<file path="src/rtl/fpga_config_loader.sv">
// Serializes host words LSB first onto the fabric configuration scan chain.
// Define CFG_READBACK_EN to capture the chain tail and return the old configuration.
module fpga_config_loader #(
    parameter int unsigned CHAIN_LEN = 12,
    parameter int unsigned WORD_W    = 8
) (
    input  logic              clk,
    input  logic              rst,
    input  logic              start,
    input  logic [WORD_W-1:0] in_data,
    input  logic              in_valid,
    output logic              in_ready,
    output logic              cfg_scan_out,
    output logic              cfg_scan_en,
    input  logic              cfg_scan_in,
    output logic              busy,
    output logic              done,
    output logic [WORD_W-1:0] rb_data,
    output logic              rb_valid
);

    localparam int unsigned RW = $clog2(CHAIN_LEN + 1);
    localparam int unsigned CW = $clog2(WORD_W + 1);

    typedef enum logic [1:0] {StIdle, StWaitWord, StShift, StDone} state_e;

    state_e            state_q, state_d;
    logic [WORD_W-1:0] word_q;
    logic [RW-1:0]     rem_q;
    logic [CW-1:0]     cnt_q;
    logic [CW-1:0]     n_word;
    logic              accept;
    logic              last_bit;

    assign accept   = (state_q == StWaitWord) && in_valid;
    assign last_bit = (state_q == StShift) && (cnt_q == CW'(1));

    // Bits taken from the next word: a full word, or whatever remains of the chain.
    always_comb begin
        if (int'(rem_q) >= int'(WORD_W)) begin
            n_word = CW'(WORD_W);
        end else begin
            n_word = CW'(rem_q);
        end
    end

    always_ff @(posedge clk or posedge rst) begin
        if (rst) begin
            state_q <= StIdle;
        end else begin
            state_q <= state_d;
        end
    end

    always_comb begin
        state_d = state_q;
        unique case (state_q)
            StIdle:     if (start) state_d = StWaitWord;
            StWaitWord: if (in_valid) state_d = StShift;
            StShift: begin
                if (cnt_q == CW'(1)) begin
                    state_d = (rem_q == RW'(1)) ? StDone : StWaitWord;
                end
            end
            StDone:     if (start) state_d = StWaitWord;
            default:    state_d = StIdle;
        endcase
    end

    always_comb begin
        in_ready = (state_q == StWaitWord);
        busy     = (state_q == StWaitWord) || (state_q == StShift);
        done     = (state_q == StDone);
    end

    // Bit 0 leaves on the accept edge so the first SHIFT cycle already carries it.
    always_ff @(posedge clk or posedge rst) begin
        if (rst) begin
            word_q       <= '0;
            rem_q        <= '0;
            cnt_q        <= '0;
            cfg_scan_out <= 1'b0;
            cfg_scan_en  <= 1'b0;
        end else begin
            if (start && ((state_q == StIdle) || (state_q == StDone))) begin
                rem_q <= RW'(CHAIN_LEN);
            end
            if (accept) begin
                word_q       <= in_data >> 1;
                cnt_q        <= n_word;
                cfg_scan_out <= in_data[0];
                cfg_scan_en  <= 1'b1;
            end else if (state_q == StShift) begin
                rem_q <= rem_q - RW'(1);
                cnt_q <= cnt_q - CW'(1);
                if (last_bit) begin
                    cfg_scan_out <= 1'b0;
                    cfg_scan_en  <= 1'b0;
                end else begin
                    cfg_scan_out <= word_q[0];
                    word_q       <= word_q >> 1;
                    cfg_scan_en  <= 1'b1;
                end
            end
        end
    end

`ifdef CFG_READBACK_EN
    localparam int unsigned IW = (WORD_W > 1) ? $clog2(WORD_W) : 1;

    logic [IW-1:0]     rb_idx_q;
    logic [WORD_W-1:0] rb_acc_q, rb_acc_d;

    // Tail bit is the old chain content, captured on the same edge the chain shifts.
    always_comb begin
        rb_acc_d           = rb_acc_q;
        rb_acc_d[rb_idx_q] = cfg_scan_in;
    end

    always_ff @(posedge clk or posedge rst) begin
        if (rst) begin
            rb_idx_q <= '0;
            rb_acc_q <= '0;
            rb_data  <= '0;
            rb_valid <= 1'b0;
        end else begin
            rb_valid <= 1'b0;
            if (accept) begin
                rb_idx_q <= '0;
                rb_acc_q <= '0;
            end else if (state_q == StShift) begin
                rb_idx_q <= rb_idx_q + IW'(1);
                rb_acc_q <= rb_acc_d;
                if (last_bit) begin
                    rb_data  <= rb_acc_d;
                    rb_valid <= 1'b1;
                end
            end
        end
    end
`else
    logic unused_scan_in;

    assign unused_scan_in = cfg_scan_in;
    assign rb_data        = '0;
    assign rb_valid       = 1'b0;
`endif

endmodule

</file>
<file path="config.mk">
export PLATFORM = ihp-sg13g2
export DESIGN_NAME = fpga_config_loader
export DESIGN_NICKNAME = d
export VERILOG_FILES = /design/src/rtl/fpga_config_loader.sv
export SDC_FILE = /design/constraint.sdc
export NUM_CORES = 1
export LEC_CHECK = 0
export BUFFER_PORTS_ARGS = -buffer_cell sg13g2_buf_2
export CORE_AREA = 35 35 98 101
export CTS_CLUSTER_DIAMETER = 150
export DETAILED_ROUTE_END_ITERATION = 10
export DIE_AREA = 0 0 133 136
export PLACE_DENSITY = 0.82
export SLEW_MARGIN = 20
export SYNTH_ARGS = -nofsm -noshare
export SYNTH_HDL_FRONTEND = slang
export SYNTH_SLANG_ARGS = --single-unit
</file>
<file path="constraint.sdc">
create_clock -name clk -period 1.1 [get_ports clk]
set_input_delay 0 -clock clk [delete_from_list [all_inputs] [get_ports clk]]
set_output_delay 0 -clock clk [all_outputs]
set_load 0.05 [all_outputs]
</file>
<file path="ihp-sg13g2_excerpts/config.mk">
# Excerpt of ihp-sg13g2/config.mk
# A value set with ?= is a default, which the design's own settings replace.
export DONT_USE_CELLS += \
sg13g2_lgcp_1 \
sg13g2_sighold \
sg13g2_slgcp_1 \
sg13g2_dfrbp_2
export IO_PLACER_V ?= Metal2
export IO_PLACER_H ?= Metal3
export MIN_ROUTING_LAYER    ?= Metal2
export MAX_ROUTING_LAYER    ?= Metal5
</file>
<file path="ihp-sg13g2_excerpts/tech.lef">
# Excerpt of ihp-sg13g2/lef/sg13g2_tech.lef
LAYER Metal2
  TYPE ROUTING ;
  DIRECTION VERTICAL ;
  PITCH 0.48 ;
  WIDTH 0.20 ;
END Metal2
LAYER Metal3
  TYPE ROUTING ;
  DIRECTION HORIZONTAL ;
  PITCH 0.42 ;
  WIDTH 0.20 ;
END Metal3
LAYER Metal4
  TYPE ROUTING ;
  DIRECTION VERTICAL ;
  PITCH 0.48 ;
  WIDTH 0.20 ;
END Metal4
LAYER Metal5
  TYPE ROUTING ;
  DIRECTION HORIZONTAL ;
  PITCH 0.42 ;
  WIDTH 0.20 ;
END Metal5
# Excerpt of ihp-sg13g2/lef/sg13g2_stdcell.lef
SITE CoreSite
  CLASS CORE ;
  SIZE 0.48 BY 3.78 ;
END CoreSite
</file>
<file path="ihp-sg13g2_excerpts/setRC.tcl">
# Excerpt of ihp-sg13g2/setRC.tcl
# Resistance in kohm and capacitance in pF, per um of wire. Final timing uses extracted values instead.
set_layer_rc -layer Metal2 -resistance 2.53519E-03 -capacitance 1.69121E-04
set_layer_rc -layer Metal3 -resistance 1.54329E-03 -capacitance 1.82832E-04
set_layer_rc -layer Metal4 -resistance 6.31424E-04 -capacitance 1.66454E-04
set_layer_rc -layer Metal5 -resistance 6.84051E-04 -capacitance 8.57431E-05
set_wire_rc -signal -resistance 2.07259E-03 -capacitance 1.73072E-04
set_wire_rc -clock -resistance 2.48603E-03 -capacitance 1.44812E-04
</file>
<file path="ihp-sg13g2_excerpts/cells.lib">
/* An excerpt, not the whole library; the values are those that the flow read. Cells: for some kinds
   of gate, the type with the most total area after synthesis of the first run. Some cells of the
   worst setup path after synthesis of the first run are included. Some of that path's arcs have
   their delay table, with only the index points near the path's slews and loads. Other cells,
   attributes and tables are omitted. */
/* ihp-sg13g2/lib/sg13g2_stdcell_typ_1p20V_25C.lib */
library (sg13g2_stdcell_typ_1p20V_25C) {
  delay_model : table_lookup;
  capacitive_load_unit (1,pf);
  leakage_power_unit : "1pW";
  time_unit : "1ns";
  voltage_unit : "1V";
  nom_temperature : 25;
  nom_voltage : 1.2;
  operating_conditions (sg13g2_stdcell_typ_1p20V_25C) {
    process : 1;
    temperature : 25;
    voltage : 1.2;
  }
  lu_table_template (TIMING_DELAY_7x7ds1) {
    variable_1 : input_net_transition;
    variable_2 : total_output_net_capacitance;
  }
  cell (sg13g2_a22oi_1) {
    area : 10.8486;
    cell_leakage_power : 138.865;
    pin (Y) {
      direction : "output";
      function : "!((A1*A2)+(B1*B2))";
    }
    pin (A1) {
      direction : "input";
      capacitance : 0.00310361;
      rise_capacitance : 0.00308057;
      fall_capacitance : 0.00312665;
    }
    pin (A2) {
      direction : "input";
      capacitance : 0.00309569;
      rise_capacitance : 0.00314706;
      fall_capacitance : 0.00304433;
    }
    pin (B1) {
      direction : "input";
      capacitance : 0.00303787;
      rise_capacitance : 0.00317505;
      fall_capacitance : 0.0029007;
    }
    pin (B2) {
      direction : "input";
      capacitance : 0.00301539;
      rise_capacitance : 0.00307879;
      fall_capacitance : 0.002952;
    }
  }
  cell (sg13g2_buf_1) {
    area : 7.2576;
    cell_leakage_power : 110.317;
    pin (X) {
      direction : "output";
      function : "A";
    }
    pin (A) {
      direction : "input";
      capacitance : 0.00226339;
      rise_capacitance : 0.00229273;
      fall_capacitance : 0.00223405;
    }
  }
  cell (sg13g2_buf_8) {
    area : 23.5872;
    pin (X) {
      direction : "output";
      function : "A";
      timing () {
        related_pin : "A";
        timing_sense : positive_unate;
        timing_type : combinational;
        cell_rise (TIMING_DELAY_7x7ds1) {
          index_1 ("0.0186, 0.0966, 0.174");
          index_2 ("0.001, 0.1872");
          values ( \
            "0.0558704, 0.128711", \
            "0.0936785, 0.167695", \
            "0.118276, 0.194256" \
          );
        }
      }
    }
    pin (A) {
      direction : "input";
      capacitance : 0.00856578;
      rise_capacitance : 0.00870885;
      fall_capacitance : 0.00842272;
    }
  }
  cell (sg13g2_dfrbpq_1) {
    area : 48.9888;
    cell_leakage_power : 510.516;
    pin (Q) {
      direction : "output";
      function : "IQ";
      timing () {
        related_pin : "CLK";
        timing_sense : non_unate;
        timing_type : rising_edge;
        cell_rise (TIMING_DELAY_7x7ds1) {
          index_1 ("0.0186, 0.0966");
          index_2 ("0.001, 0.0234");
          values ( \
            "0.156312, 0.221556", \
            "0.193883, 0.259702" \
          );
        }
      }
    }
    pin (CLK) {
      direction : "input";
      capacitance : 0.00276968;
      rise_capacitance : 0.00296935;
      fall_capacitance : 0.00253673;
    }
    pin (D) {
      direction : "input";
      capacitance : 0.00141962;
      rise_capacitance : 0.00140953;
      fall_capacitance : 0.00142972;
    }
    pin (RESET_B) {
      direction : "input";
      capacitance : 0.00508666;
      rise_capacitance : 0.00509659;
      fall_capacitance : 0.00507838;
    }
    ff (IQ,IQN) {
      clear : "RESET_B'";
      clocked_on : "CLK";
      next_state : "D";
    }
  }
  cell (sg13g2_nand2_1) {
    area : 7.2576;
    cell_leakage_power : 81.2456;
    pin (Y) {
      direction : "output";
      function : "!(A*B)";
    }
    pin (A) {
      direction : "input";
      capacitance : 0.00288593;
      rise_capacitance : 0.00292764;
      fall_capacitance : 0.00284422;
    }
    pin (B) {
      direction : "input";
      capacitance : 0.00297812;
      rise_capacitance : 0.00309603;
      fall_capacitance : 0.0028602;
    }
  }
  cell (sg13g2_nor2b_1) {
    area : 9.072;
    pin (Y) {
      direction : "output";
      function : "!(A+!B_N)";
      timing () {
        related_pin : "B_N";
        timing_sense : positive_unate;
        timing_type : combinational;
        cell_rise (TIMING_DELAY_7x7ds1) {
          index_1 ("0.0186, 0.0966");
          index_2 ("0.039, 0.0648, 0.108");
          values ( \
            "0.292994, 0.441362, 0.689935", \
            "0.327056, 0.475574, 0.724119" \
          );
        }
      }
    }
    pin (A) {
      direction : "input";
      capacitance : 0.00292348;
      rise_capacitance : 0.00299738;
      fall_capacitance : 0.00284958;
    }
    pin (B_N) {
      direction : "input";
      capacitance : 0.00226593;
      rise_capacitance : 0.00229613;
      fall_capacitance : 0.00223574;
    }
  }
  cell (sg13g2_or2_1) {
    area : 9.072;
    pin (X) {
      direction : "output";
      function : "(A+B)";
      timing () {
        related_pin : "B";
        timing_sense : positive_unate;
        timing_type : combinational;
        cell_rise (TIMING_DELAY_7x7ds1) {
          index_1 ("0.174, 0.3294, 0.6408");
          index_2 ("0.039, 0.0648");
          values ( \
            "0.218268, 0.289655", \
            "0.251153, 0.322367", \
            "0.299015, 0.369789" \
          );
        }
      }
    }
    pin (A) {
      direction : "input";
      capacitance : 0.00246875;
      rise_capacitance : 0.0024593;
      fall_capacitance : 0.00247819;
    }
    pin (B) {
      direction : "input";
      capacitance : 0.00229712;
      rise_capacitance : 0.00234896;
      fall_capacitance : 0.00224527;
    }
  }
}
</file>
# The excerpt's cells in the synthesized netlist of the first run
# synth_cells_by_type
cell_type	n	area_um2
dfrbpq_1	19	930.8
a22oi_1	11	119.3
nand2_1	12	87.1
buf_1	10	72.6
nor2b_1	6	54.4
buf_8	1	23.6
or2_1	1	9.1
other types (16)	59	520.7
total	119	1817.6

# Cell delays on the worst setup path before layout of the first run
# OpenSTA, ideal clock, no wires.
# synth_path_start
kind	register -> output
launch_clk_at_ns	0.0000
# synth_path_arcs
cell_type	pins	edges	input_slew_ns	fanout	load_pF	cell_delay_ns	t_out_ns
dfrbpq_1	CLK -> Q	rise -> rise	0.0000	1	0.0087	0.1698	0.1698
buf_8	A -> X	rise -> rise	0.0467	9	0.0249	0.0789	0.2487
nor2b_1	B_N -> Y	rise -> rise	0.0272	2	0.0524	0.3735	0.6222
or2_1	B -> X	rise -> rise	0.4404	1	0.0500	0.2985	0.9207
# synth_capture
t_arrival_ns	0.9207
required_ns	1.1000
setup_slack_ns	0.1793

==> results of run 1 <==
[power groups by stage]
stage | registers (mW) | logic, mW | clock network [mW]
2_1_floorplan | 1.50 | 0.672 | 0
3_3_place_gp | 1.48 | 0.858 | 0
3_5_place_dp | 1.49 | 0.893 | 0
4_1_cts | 1.47 | 0.913 | 0.242
5_1_grt | 1.49 | 1.01 | 0.261
6_report | 1.47 | 0.917 | 0.237
[layer usage]
layer | GRT usage | vias to the layer above | wire (um)
Metal5 | 0 | - | 0
Metal4 | 0 | 0 | 32
Metal3 | 0.04280 | 14 | 1547
Metal2 | 0.07074 | 384 | 2013
Metal1 | - | 458 | -
[stage by stage]
| stage | util | std cells | hold WS, ns |
|---|---|---|---|
| after floorplan | - | 127 | 0.1072 |
| after global placement | 0.5162 | 137 | 0.1752 |
| after detailed placement | 0.5162 | 137 | 0.1794 |
| after CTS | 0.5639 | 151 | 0.03333 |
| after global routing | 0.5649 | 151 | 0.03525 |
| final | 0.5649 | 151 | 0.03985 |
[sequential cells by signal (all words and copies together) (netlist names)]
register      count
cfg_scan_out      1
rem_q             4
word_q            7
cfg_scan_en       1
state_q           2
cnt_q             4
[cells by family (layout without fill, tap and decap cells)]
group,after synthesis,count (layout),share of synthesized area
compound gates,30,30,0.1655
xor+xnor,4,4,0.03194
buf+inv,25,49,0.09882
flops,19,19,0.5121
other cells,1,9,0.003993
simple gates,40,40,0.1877
[synthesized netlist by cell type (2+ instances only)]
master and count:
inv_1 12, nand2_1 12, o21ai_1 8, xnor2_1 3, buf_1 10, nor2b_1 6, nand2b_1 3, a22oi_1 11
buf_2 2, nor3_1 5, nor2_1 6, a21oi_1 9, dfrbpq_1 19, nand3_1 4
[layout make-up]
type / instances / area, sq um / share of cell area
clock buffer: 5 / 45.36 / 0.02111
clock inverter: 1 / 5.443 / 0.002534
inverter: 12 / 65.32 / 0.03041
multi-input combinational: 74 / 704.0 / 0.3277
sequential: 19 / 930.8 / 0.4333
tie: 9 / 65.32 / 0.03041
timing repair buffer: 31 / 332.0 / 0.1546
[what timing repair did]
item                                   CTS  global route
hold buffers                             8             0
resized for setup                        0             1
endpoints found under the hold margin    8             0
setup endpoints to repair                0             1
[worst paths after layout]
path	startpoint	to	slack (ns)	cells after the start
worst max-delay path	state_q[1]	cfg_scan_out	0.10	4
max in group asynchronous	rst	rem_q[2]	0.71	3
worst min-delay path	in_valid	state_q[1]	0.04	3
worst min register to register	word_q[1]	word_q[1]	0.30	2
worst max register to register	state_q[1]	cfg_scan_out	0.10	4
min in group asynchronous	rst	cnt_q[2]	0.16	2
[critical path, cell delays in order, from the launching register on]
cell	delay [ns]
dfrbpq_1	0.27
nand2b_2	0.17
a21oi_2	0.22
a22oi_1	0.12
a21oi_1	0.09
==> flow_metrics.env, run 1 <==
export IMPL_outcome="completed"
export IMPL_htree_num_levels=2
export IMPL_synth_top_area_cell="dfrbpq_1"
export IMPL_hpwl_um=2904
export IMPL_finClkSkew_ns=0.004211
export IMPL_slew_violations=0
export IMPL_die_y_um=136
export IMPL_synth_area_sq_mm=0.001818
export IMPL_grt_usage=0.02756
export IMPL_period_minus_slack_ns=0.9983
export IMPL_drive_gt1_frac=0.1788
export IMPL_final_common_cell="buf_2"
export IMPL_p_comb_frac=0.349
export IMPL_timing_setup_tns_ns=0
export IMPL_synth_seq_cells=19
export IMPL_setup_viol=0
export IMPL_first_global_vias=879
export IMPL_core_region_area_sq_mm=0.003803
export IMPL_fmax_mhz=1002
export IMPL_vdd_drop_max_mv=15.59
export IMPL_clock_sinks=19
export IMPL_numCtsBuffers=5
export IMPL_synth_top_area_share=0.5121
export IMPL_cp_required_ns=1.16
export IMPL_dpl_cell_area_sq_mm=0.001963
export IMPL_io_buffers=16
export IMPL_vias_per_cell=5.669
export IMPL_tightest_slew_ns=0.2113
export IMPL_p_per_area_mw_per_mm2=1224
export IMPL_final_cell_mix="buf_2 (24), dfrbpq_1 (19), inv_1 (13)"
export IMPL_synth_avg_cell_area_sq_um=15.28
export IMPL_timing_final_hold_violations=0
export IMPL_gp_congestion=0.5175
export IMPL_diodes=0
export IMPL_p_total_mw=2.628
export IMPL_netlist_instances=119
export IMPL_swShare=0.3230
export IMPL_grt_first_pass_wirelength_um=5515
export IMPL_slew_headroom=0.9157
export IMPL_timing_final_ws_setup_ns=0.1017
export IMPL_leakagePower_nw=117.8
export IMPL_cts_root_buf="buf_2"
export IMPL_power_frac_seq=0.561
export IMPL_dp_slack_ns=0.1326
export IMPL_ys_warnings_count=1
export IMPL_power_internal_mw=1.779
export IMPL_nNetsFinal=165
export IMPL_cp_data_arrival_time_ns=1.06
export IMPL_detail_route_iter0_violations=48
export IMPL_start_util=0.4781
export IMPL_wire_per_inst_um=23.80
export IMPL_ys_seq_area_frac=0.5121
export IMPL_clk_pin_slew_ns=0.06
export IMPL_first_pass_iters=4
export IMPL_routed_wl_um=3594
export IMPL_clkPwrFrac=0.090
export IMPL_n_fill_cell=205
export IMPL_pin_count=27
export IMPL_netlist_top_cells_area="dfrbpq_1 (51%), a22oi_1 (6.6%), nand2_1 (4.8%)"
export IMPL_ys_types=23
export IMPL_vias=856
export IMPL_min_path_type="primary input to flip-flop"
export IMPL_drv_fanout=0
export IMPL_gr_total_overflow=0
export IMPL_die_area_sq_mm=0.01809
export IMPL_drc=0
export IMPL_final_area_sq_mm=0.002148
export IMPL_end_kind="flip-flop"
export IMPL_cts_setup_buffers=0
export IMPL_clk_path_buf_depth=2
export IMPL_drtAntennaViolNets=0
export IMPL_rows=16
export IMPL_synthToLayoutAreaGrowth_pct=18.16
export IMPL_tap_cells=0
export IMPL_grt_max_degree=9
export IMPL_rsz0062_at_grt="no"
export IMPL_clk_latency_ns=0.18
export IMPL_path_max_fanout=8
export IMPL_net_switching_power_mw=0.8490
export IMPL_finalCritPeriodShare=0.9075
export IMPL_dominantRegCellSynth="dfrbpq_1"
export IMPL_tritoncts="done"
export IMPL_path_class="flip-flop to flip-flop"
export IMPL_cap_violations=0
export IMPL_start_kind="flip-flop"
export IMPL_grt_antenna_before_repair=0
export IMPL_fp_dieW_um=133
Note: power is estimated with default switching activity, not from simulation.
==> run 2, diff against run 1 <==
Settings changed: ABC_AREA from default to 1, ABC_CLOCK_PERIOD_IN_PS from default to 1100, CTS_CLUSTER_SIZE from default to 6, PLACE_DENSITY 0.82 to 0.85.
==> flow_metrics.env, run 2 <==
export IMPL_outcome="completed"
export IMPL_vias=919
export IMPL_routed_wl_um=3782
export IMPL_netlist_top_cells_area="dfrbpq_1 (48%), nand2_1 (12%), nand3_1 (8.0%)"
export IMPL_cp_required_ns=1.18
export IMPL_clk_path_buf_depth=2
export IMPL_cpMaxStageDelayCell="dfrbpq_1"
export IMPL_largestRegisters="word_q x7, cnt_q x4, rem_q x4"
export IMPL_io_buffers=16
export IMPL_drc=0
export IMPL_r2r_cells=7
export IMPL_synthToLayoutAreaGrowth_pct=13.96
export IMPL_gp_congestion=0.5127
export IMPL_crit_path_cell_trace="inv_2 > nor2_2 > buf_1 > nand4_1 > nand2_1 > nand2_1 > nand2_1"
export IMPL_critPathTopFamily="simple AND/OR/NAND/NOR gates"
export IMPL_metal3_length_um=1766
export IMPL_fp_dieW_um=133
export IMPL_tritoncts="done"
export IMPL_die_area_sq_mm=0.01809
export IMPL_max_stage_delay_ns=0.27
export IMPL_gr_total_overflow=0
export IMPL_grt_max_degree=9
export IMPL_ys_warnings_count=1
export IMPL_p_per_area_mw_per_mm2=1303
export IMPL_numCtsBuffers=5
export IMPL_grt_antenna_before_repair=0
export IMPL_clk_pin_slew_ns=0.06
export IMPL_core_region_area_sq_mm=0.003803
export IMPL_pin_count=27
export IMPL_clock_sinks=19
export IMPL_min_path_type="primary input to flip-flop"
export IMPL_tightest_slew_ns=0.2326
export IMPL_htree_num_levels=2
export IMPL_diodes=0
export IMPL_cap_violations=0
export IMPL_ys_seq_area_frac=0.4840
export IMPL_die_y_um=136
export IMPL_rows=16
export IMPL_detail_route_iter0_violations=39
export IMPL_timing_setup_tns_ns=0
export IMPL_tap_cells=0
export IMPL_yosys_top_cells_count="nand2_1 (33), dfrbpq_1 (19), nand3_1 (17)"
export IMPL_setup_viol=0
export IMPL_crit_top_cell="nand2_1"
export IMPL_finClkSkew_ns=0.005547
export IMPL_dominantRegCellSynth="dfrbpq_1"
export IMPL_fmax_mhz=1007
export IMPL_drtAntennaViolNets=0
export IMPL_nNetsFinal=181
export IMPL_path_max_fanout=6
export IMPL_worst_path_stages=7
export IMPL_netlist_instances=137
export IMPL_start_kind="flip-flop"
export IMPL_first_pass_iters=4
export IMPL_cts_setup_buffers=0
export IMPL_grt_usage=0.02989
export IMPL_synth_area_sq_mm=0.001923
export IMPL_final_common_cell="nand2_1"
export IMPL_wire_per_inst_um=22.65
export IMPL_synth_most_common_cell="nand2_1"
export IMPL_synth_top_area_cell="dfrbpq_1"
export IMPL_rsz0062_at_grt="no"
export IMPL_grt_first_pass_wirelength_um=5932
export IMPL_wl_metal2_um=1952
export IMPL_first_global_vias=954
export IMPL_end_kind="flip-flop"
export IMPL_slew_violations=0
export IMPL_vias_per_cell=5.503
export IMPL_synth_top_area_share=0.4840
export IMPL_vdd_drop_max_mv=20.25
export IMPL_metal4WireLength_um=63
export IMPL_leakagePower_nw=112.2
export IMPL_synth_seq_cells=19
export IMPL_cts_root_buf="buf_2"
export IMPL_largest_reg_flops=7
export IMPL_cp_data_arrival_time_ns=1.07
export IMPL_finalCritPeriodShare=0.9029
export IMPL_drv_fanout=0
export IMPL_final_cell_mix="nand2_1 (33), buf_2 (23), dfrbpq_1 (19)"
export IMPL_hpwl_um=3103
export IMPL_min_path_cells=3
export IMPL_period_minus_slack_ns=0.9932
export IMPL_slew_headroom=0.9072
export IMPL_path_buf_inv=2
export IMPL_synth_avg_cell_area_sq_um=14.04
export IMPL_timing_final_hold_violations=0
export IMPL_drive_gt1_frac=0.1976
export IMPL_largest_register="word_q"
export IMPL_path_class="flip-flop to flip-flop"
export IMPL_ys_types=21
export IMPL_clk_latency_ns=0.19
export IMPL_p_total_mw=2.855
export IMPL_start_util=0.5057
run 2: cells by family (layout without fill, tap and decap cells):
family                    Yosys count  in the layout  share of synthesized area
muxes                               1              1                   0.009434
DFF                                19             19                     0.4840
and+or+nand+nor                    79             79                     0.3415
other                               1              9                   0.003774
AOI/OAI and AO/OA                  14             14                    0.07074
buffers and inverters              21             43                    0.07547
xor gates and xnor gates            2              2                    0.01509
run 2: final cells by class:
cell class | instances | area [sq um]
clock inverters | 1 | 5.443
flip-flops and latches | 19 | 930.8
multi-input cells | 96 | 840.1
inverters | 11 | 65.32
clock buffers | 5 | 45.36
repair buffers | 26 | 239.5
fillers | 208 | 1611
tie cells | 9 | 65.32
run 2: path summary, 6_finish.rpt:
kind                       startpoint           end  slack, ns
setup / recovery           state_q[1]    state_q[1]       0.11
hold / removal             in_data[0]  cfg_scan_out       0.01
setup reg to reg           state_q[1]    state_q[1]       0.11
hold reg to reg             word_q[1]     word_q[1]       0.30
max in group asynchronous         rst   cfg_scan_en       0.70
min in group asynchronous         rst      rem_q[0]       0.09
run 2: routing by layer:
metal / vias to the layer above / GRT usage / share of wire
Metal4: 0 / 0 / 0.017
Metal1: 498 / - / -
Metal3: 17 / 0.05022 / 0.47
Metal2: 404 / 0.07175 / 0.52
Metal5: - / 0 / 0
run 2: through the flow:
| stage | hold slack [ns] | std cells | worst slack, ns | util | instance area, sq um |
|---|---|---|---|---|---|
| finish | 0.01070 | 167 | 0.1068 | 0.5763 | 2192 |
| detailed placement | 0.1713 | 159 | 0.1232 | 0.5544 | 2108 |
| global route | 0.0001265 | 167 | 0.01415 | 0.5763 | 2192 |
| CTS | 0.005148 | 167 | 0.1033 | 0.5763 | 2192 |
| global placement | 0.1676 | 159 | 0.1732 | 0.5544 | 2108 |
| floorplan | 0.08339 | 145 | 0.06676 | - | 1981 |
run 2: repair_timing:
item / CTS / global route
gates resized for setup: 0 / 0
hold buffers: 2 / 0
endpoints found under the hold margin: 2 / 0
run 2: where the power goes:
part           total, mW  internal (mW)  switching, mW
Clock              0.236         0.0930          0.143
Combinational       1.13          0.400          0.728
Sequential          1.49           1.35          0.138
run 2: worst register-to-register path: stages (launching register included):
cell and delay [ns]:
dfrbpq_1 0.27, inv_2 0.07, nor2_2 0.12, buf_1 0.15, nand4_1 0.11, nand2_1 0.06, nand2_1 0.06, nand2_1 0.03
